===== config.mk =====
export PLATFORM = ihp-sg13g2
export DESIGN_NAME = writeback_unit_flat
export DESIGN_NICKNAME = d
export VERILOG_FILES = /design/src/rtl/writeback_unit_pkg.sv /design/src/rtl/writeback_unit_if.sv /design/src/rtl/writeback_unit_load_aligner.sv /design/src/rtl/writeback_unit.sv /design/src/flat_wrapper.sv
export SDC_FILE = /design/constraint.sdc
export NUM_CORES = 1
export LEC_CHECK = 0
export ABC_AREA = 0
export BUFFER_PORTS_ARGS = -buffer_cell sg13g2_buf_2
export CAP_MARGIN = 40
export CORE_MARGIN = 20
export CORE_UTILIZATION = 45
export DETAILED_ROUTE_END_ITERATION = 8
export PLACE_DENSITY = 0.71
export SETUP_SLACK_MARGIN = 0.2
export SLEW_MARGIN = 20
export SYNTH_ARGS = -nofsm -noshare
export SYNTH_HDL_FRONTEND = slang
export SYNTH_SLANG_ARGS = --single-unit

===== constraint.sdc =====
create_clock -name clk -period 1.08 [get_ports clk]
set_input_delay 0.108 -clock clk [delete_from_list [all_inputs] [get_ports clk]]
set_output_delay 0.108 -clock clk [all_outputs]
set_load 0.005 [all_outputs]

===== src/rtl/writeback_unit_pkg.sv =====
// Shared definitions for the writeback stage: load funct3 codes and FSM state type.
package wb_pkg;

   localparam logic [2:0] F3_LB  = 3'b000;
   localparam logic [2:0] F3_LH  = 3'b001;
   localparam logic [2:0] F3_LW  = 3'b010;
   localparam logic [2:0] F3_LBU = 3'b100;
   localparam logic [2:0] F3_LHU = 3'b101;

   typedef enum logic {WB_NORMAL, WB_FORCE} wb_state_t;

endpackage


===== src/rtl/writeback_unit_if.sv =====
// Bus bundle for the writeback stage: pipeline result, LLU handshake and register-file write port.
interface writeback_unit_if #(
   parameter int XLEN       = 32,
   parameter int REG_ADDR_W = 5
);
   logic                  pipe_valid;
   logic [REG_ADDR_W-1:0] pipe_rd;
   logic [XLEN-1:0]       pipe_result;
   logic                  pipe_is_load;
   logic [2:0]            pipe_funct3;
   logic [1:0]            pipe_addr_lo;
   logic                  llu_valid;
   logic [REG_ADDR_W-1:0] llu_rd;
   logic [XLEN-1:0]       llu_data;
   logic                  llu_ready;
   logic                  stall_req;
   logic                  write_enable;
   logic [REG_ADDR_W-1:0] write_reg_addr;
   logic [XLEN-1:0]       write_data;
   logic                  load_err;

   modport slave (
      input  pipe_valid, pipe_rd, pipe_result, pipe_is_load, pipe_funct3, pipe_addr_lo,
      input  llu_valid, llu_rd, llu_data,
      output llu_ready, stall_req, write_enable, write_reg_addr, write_data, load_err
   );

   modport master (
      output pipe_valid, pipe_rd, pipe_result, pipe_is_load, pipe_funct3, pipe_addr_lo,
      output llu_valid, llu_rd, llu_data,
      input  llu_ready, stall_req, write_enable, write_reg_addr, write_data, load_err
   );
endinterface


===== src/rtl/writeback_unit_load_aligner.sv =====
// Combinational load-data aligner: selects byte/half lane, extends, and flags misaligned or illegal loads.
module load_aligner
   import wb_pkg::*;
#(
   parameter int XLEN = 32
) (
   input  logic [XLEN-1:0] data,
   input  logic [2:0]      funct3,
   input  logic [1:0]      addr_lo,
   output logic [XLEN-1:0] aligned,
   output logic            err
);

   logic [4:0]  byte_sh;
   logic [7:0]  byte_v;
   logic [15:0] half_v;

   assign byte_sh = {addr_lo, 3'b000};
   assign byte_v  = data[byte_sh +: 8];
   assign half_v  = addr_lo[1] ? data[31:16] : data[15:0];

   always_comb begin
      aligned = '0;
      err     = 1'b0;
      case (funct3)
         F3_LB:  aligned = {{(XLEN-8){byte_v[7]}}, byte_v};
         F3_LBU: aligned = {{(XLEN-8){1'b0}}, byte_v};
         F3_LH: begin
            aligned = {{(XLEN-16){half_v[15]}}, half_v};
            err     = addr_lo[0];
         end
         F3_LHU: begin
            aligned = {{(XLEN-16){1'b0}}, half_v};
            err     = addr_lo[0];
         end
         F3_LW: begin
            aligned = data;
            err     = (addr_lo != 2'b00);
         end
         default: err = 1'b1;
      endcase
   end

endmodule


===== src/rtl/writeback_unit.sv =====
// Writeback stage: merges pipeline and LLU results onto the register-file write port,
// forcing a pipeline stall when the LLU has been blocked for STARVE_LIMIT cycles.
//
// state     | meaning
// WB_NORMAL | pipeline has priority; LLU accepted only on idle pipe cycles
// WB_FORCE  | pipeline frozen (stall_req=1); LLU result accepted unconditionally
module writeback_unit
   import wb_pkg::*;
#(
   parameter int XLEN         = 32,
   parameter int REG_ADDR_W   = 5,
   parameter int STARVE_LIMIT = 4
) (
   input  logic               clk,
   input  logic               reset,
   writeback_unit_if.slave    bus
);

   localparam int CNT_W = $clog2(STARVE_LIMIT + 1);
   localparam logic [CNT_W-1:0] CNT_LAST = CNT_W'(STARVE_LIMIT - 1);

   wb_state_t             state;
   logic [CNT_W-1:0]      starve_cnt;
   logic                  we_q;
   logic [REG_ADDR_W-1:0] addr_q;
   logic [XLEN-1:0]       data_q;
   logic                  load_err_q;

   logic [XLEN-1:0]       aligned;
   logic                  align_err;
   logic                  llu_ready;
   logic                  pipe_take;
   logic                  llu_take;
   logic [XLEN-1:0]       pipe_data;
   logic                  pipe_err;

   load_aligner #(.XLEN(XLEN)) u_aligner (
      .data    (bus.pipe_result),
      .funct3  (bus.pipe_funct3),
      .addr_lo (bus.pipe_addr_lo),
      .aligned (aligned),
      .err     (align_err)
   );

   assign llu_ready = (state == WB_FORCE) || !bus.pipe_valid;
   assign pipe_take = (state == WB_NORMAL) && bus.pipe_valid;
   assign llu_take  = bus.llu_valid && llu_ready;
   assign pipe_data = bus.pipe_is_load ? aligned : bus.pipe_result;
   assign pipe_err  = bus.pipe_is_load && align_err;

   always_ff @(posedge clk or negedge reset) begin
      if (!reset) begin
         state      <= WB_NORMAL;
         starve_cnt <= '0;
         we_q       <= 1'b0;
         addr_q     <= '0;
         data_q     <= '0;
         load_err_q <= 1'b0;
      end else begin
         we_q       <= 1'b0;
         load_err_q <= 1'b0;
         // x0 writes are consumed but never strobed; addr/data only move on a real write
         if (pipe_take) begin
            if (pipe_err) begin
               load_err_q <= 1'b1;
            end else if (bus.pipe_rd != '0) begin
               we_q   <= 1'b1;
               addr_q <= bus.pipe_rd;
               data_q <= pipe_data;
            end
         end else if (llu_take && (bus.llu_rd != '0)) begin
            we_q   <= 1'b1;
            addr_q <= bus.llu_rd;
            data_q <= bus.llu_data;
         end

         case (state)
            WB_NORMAL: begin
               if (bus.llu_valid && !llu_ready) begin
                  starve_cnt <= starve_cnt + 1'b1;
                  if (starve_cnt == CNT_LAST) state <= WB_FORCE;
               end else begin
                  starve_cnt <= '0;
               end
            end
            WB_FORCE: begin
               state      <= WB_NORMAL;
               starve_cnt <= '0;
            end
            default: begin
               state      <= WB_NORMAL;
               starve_cnt <= '0;
            end
         endcase
      end
   end

   assign bus.llu_ready      = llu_ready;
   assign bus.stall_req      = (state == WB_FORCE);
   assign bus.write_enable   = we_q;
   assign bus.write_reg_addr = addr_q;
   assign bus.write_data     = data_q;
   assign bus.load_err       = load_err_q;

endmodule


===== src/flat_wrapper.sv =====
// flat-port wrapper written by rule: the top's interface ports become plain ports
module writeback_unit_flat import wb_pkg::*;
#(
   parameter int XLEN         = 32,
   parameter int REG_ADDR_W   = 5,
   parameter int STARVE_LIMIT = 4
)
  (clk, reset, bus_pipe_valid, bus_pipe_rd, bus_pipe_result, bus_pipe_is_load, bus_pipe_funct3, bus_pipe_addr_lo, bus_llu_valid, bus_llu_rd, bus_llu_data, bus_llu_ready, bus_stall_req, bus_write_enable, bus_write_reg_addr, bus_write_data, bus_load_err);
  writeback_unit_if #(.XLEN(XLEN), .REG_ADDR_W(REG_ADDR_W)) bus_i ();
  input  logic clk;
  input  logic reset;
  input wire logic [$bits(bus_i.pipe_valid)-1:0] bus_pipe_valid;
  input wire logic [$bits(bus_i.pipe_rd)-1:0] bus_pipe_rd;
  input wire logic [$bits(bus_i.pipe_result)-1:0] bus_pipe_result;
  input wire logic [$bits(bus_i.pipe_is_load)-1:0] bus_pipe_is_load;
  input wire logic [$bits(bus_i.pipe_funct3)-1:0] bus_pipe_funct3;
  input wire logic [$bits(bus_i.pipe_addr_lo)-1:0] bus_pipe_addr_lo;
  input wire logic [$bits(bus_i.llu_valid)-1:0] bus_llu_valid;
  input wire logic [$bits(bus_i.llu_rd)-1:0] bus_llu_rd;
  input wire logic [$bits(bus_i.llu_data)-1:0] bus_llu_data;
  output wire logic [$bits(bus_i.llu_ready)-1:0] bus_llu_ready;
  output wire logic [$bits(bus_i.stall_req)-1:0] bus_stall_req;
  output wire logic [$bits(bus_i.write_enable)-1:0] bus_write_enable;
  output wire logic [$bits(bus_i.write_reg_addr)-1:0] bus_write_reg_addr;
  output wire logic [$bits(bus_i.write_data)-1:0] bus_write_data;
  output wire logic [$bits(bus_i.load_err)-1:0] bus_load_err;
  assign bus_i.pipe_valid = bus_pipe_valid;
  assign bus_i.pipe_rd = bus_pipe_rd;
  assign bus_i.pipe_result = bus_pipe_result;
  assign bus_i.pipe_is_load = bus_pipe_is_load;
  assign bus_i.pipe_funct3 = bus_pipe_funct3;
  assign bus_i.pipe_addr_lo = bus_pipe_addr_lo;
  assign bus_i.llu_valid = bus_llu_valid;
  assign bus_i.llu_rd = bus_llu_rd;
  assign bus_i.llu_data = bus_llu_data;
  assign bus_llu_ready = bus_i.llu_ready;
  assign bus_stall_req = bus_i.stall_req;
  assign bus_write_enable = bus_i.write_enable;
  assign bus_write_reg_addr = bus_i.write_reg_addr;
  assign bus_write_data = bus_i.write_data;
  assign bus_load_err = bus_i.load_err;
  writeback_unit #(.XLEN(XLEN), .REG_ADDR_W(REG_ADDR_W), .STARVE_LIMIT(STARVE_LIMIT)) u_core (.clk(clk), .reset(reset), .bus(bus_i));
endmodule

==> results.toml <==
[synthesis]
yosysTopAreaCellShare = 0.4334
synthesis.area_mm2 = 0.004861
synth_area_leader_cell = "dfrbpq_1"
yosysMostFrequentCell = "o21ai_1"
synth_cells = 319
ys_seq_area_frac = 0.4334
synthTopCellsByArea = "dfrbpq_1 (43%), o21ai_1 (9.7%), a221oi_1 (7.8%)"
ys.flop_type = "dfrbpq_1"
synthDistinctLibCells = 28
synthTopCellsByCount = "o21ai_1 (52), dfrbpq_1 (43), nand2_1 (39), nand3_1 (31), a21oi_1 (27)"
syn-num-nets = 403
syn_avg_cell_area_um2 = 15.24
yosysWarnings = 1
ys_ff_latch = 43

[timing]
clock.fmax_mhz = 949.1
drv_fanout = 0
rsz0062_at_grt = "true"
final-setup-viol-count = 0
period_share = 0.9756
maxSlewHeadroom = 0.9102
min_period_ps = 1054
finalMaxSlewViolations = 0
worst_pin_slew_ps = 225.1
fin_ws_ps = 26.37
finalHoldViolations = 0
clock_skew_ps = 5.462

[drt]
vias = 2994
routedWlPerCell_um = 28.35
drtIter0Drc = 206
highest_layer = "Metal4"
metal3_wirelength_um = 6578
dr_wl_metal4_um = 321
drtAntennaViolNets = 0
detail_route.vias_per_cell = 5.929
firstDrtPassIters = 4
drc = 0
wl_metal2_um = 7417
totalWireLength_um = 14320

[finish]
nFillCells = 545
drive_gt1_frac = 0.3604
syn2layout_area_growth_pct = 39.27
nets = 586
instances_no_fill = 505
diodes = 0

[clock_network]
cts_tree = "built"
cts.clk_slew.worst_paths_ps = 50
clkSinkCount = 43
clk_latency_ps = 230
cts_root_buf = "buf_4"
cts_buffer_depth = 2
cts_buffers = 9
cts-htree-levels = 3

[global_route]
grt_pass1_vias = 3154
grt_pass1_wl_um = 21180
globalRouteTotalUtil = 0.09395
grt_overflow = 0
antenna_found_initial = 0
grt_max_degree = 9

[die]
start_util = 0.4770
taps = 0
fp-row-count = 26
die_y_um = 143.9
io-pin-count = 125
fp.dieArea_mm2 = 0.02072
core-area_mm2 = 0.01019
die_x_um = 143.9

[min_path]
min_delay_worst_endpoint = "u_core.starve_cnt[0]"
min_path_cells = 3
hp-class = "input pin to flop"
hold_start = "bus_llu_valid"

[worst_setup_path]
required_ps = 1180
r2r_start = "u_core.bus.stall_req"
arrival_ps = 1150
r2r-end = "u_core.bus.write_data[3]"
critPathCaptureType = "flop"
cp-start-kind = "flop"
ff2ff_setup_slack_ps = 30
crit_fanout = 6
worstSetupPathType = "flop to flop"
worst_r2r_path_depth = 9

[placed_design]
gp_congestion = 0.5761
post-dp-hpwl_um = 11880
io_buffers = 124
place_inst = 478
post-place-ws_ps = -105.6

[pwr]
pwr_density_cell_mw_per_mm2 = 598.8
p_leak_uw = 0.2571
vdd_drop_max_mv = 8.571

[outcome]
status = "completed"

[flow_run]
cap_violations = 0
[logic make-up after synthesis]
family | share of synthesized area
flops | 0.4334
simple gates | 0.2001
compound gates | 0.2385
buf+inv | 0.08473
mux | 0.03733
xor+xnor | 0.005972
[final cells by class]
type                            instances  area [µm²]  share of cell area
Clock inverter                          5       27.22            0.004020
Inverter                               10       68.95             0.01018
Timing Repair Buffer                  205        2065              0.3050
Clock buffer                            9       130.6             0.01930
Multi-Input combinational cell        233        2371              0.3503
Sequential cell                        43        2107              0.3112
[where the power goes]
group / internal (µW) / switching [µW]
logic: 454 / 427
clock network: 320 / 382
registers: 2400 / 69.9
[stage by stage]
stage	hold WS (ps)	setup TNS, ps	total power [µW]	util	area, µm²
after floorplan	205.0	0	2856	-	4924
after global placement	268.7	-1031	3278	0.6168	6285
after detailed placement	273.0	-1370	3304	0.6168	6285
after CTS	64.74	0	4052	0.6506	6630
after global routing	39.56	-282.2	4245	0.6644	6770
final	57.92	0	4054	0.6644	6770
[layout by cell type, fill, tap and decap left out]
cell      Yosys  final
a221oi_1     26     26
nand2_1      39     37
buf_1        13     42
xor2_1        1      1
nor2_1        6      6
nor3_2        0      1
nand3_1      31     31
a21oi_2       2      4
a21o_1        2      2
nor4_1        2      2
nand2b_1      4      4
a21oi_1      27     25
dfrbpq_1     43     43
buf_8         2     15
inv_1         9     13
nand3b_1      3      3
buf_16        1      1
a22oi_1       1      1
or4_1         1      1
nand4_1      15     15
nor2b_1       3      2
nor2b_2       0      1
and2_1        6      6
inv_8         0      1
mux2_1       10     10
buf_2        15    142
o21ai_1      52     52
nand2_2       0      2
inv_2         0      1
xnor2_1       1      1
buf_4         2     14
[worst max-delay path: stages, from the launching register on]
cell and delay [ps]:
dfrbpq_1 190, inv_1 40, a221oi_1 150, buf_2 130, a21oi_2 50, buf_8 100, inv_8 40, buf_8 70
o21ai_1 50, o21ai_1 110
[worst max-delay path by stage]
stage	from	endpoint	slack (ps)	cells past startpoint
after floorplan	u_core.bus.stall_req	u_core.bus.write_data[14]	130	9
after global placement	bus_llu_rd[3]	u_core.bus.write_data[3]	-40	8
after detailed placement	u_core.bus.stall_req	u_core.bus.write_data[27]	-110	6
after CTS	u_core.bus.stall_req	u_core.bus.write_reg_addr[3]	30	7
after global routing	u_core.bus.stall_req	u_core.bus.write_data[3]	-30	9
final	u_core.bus.stall_req	u_core.bus.write_data[3]	30	9
[per-layer routing]
layer,vias up,track usage
Metal5,-,0
Metal4,0,0
Metal3,51,0.1565
Metal2,1358,0.2271
Metal1,1585,-
[state kept, by name, summed over array words and instances, names as in the netlist]
signal,flops
u_core.bus.load_err,1
u_core.bus.write_data,32
u_core.starve_cnt,3
u_core.bus.stall_req,1
u_core.bus.write_reg_addr,5
u_core.bus.write_enable,1
[repair_timing]
action / 4_1_cts / 5_1_grt
setup endpoints to repair: 39 / 40
gates resized for setup: 24 / 12
pin swaps: 8 / 2
hold buffers: 0 / 0
setup buffers: 7 / 6
Note: power is estimated with default switching activity, not from simulation.
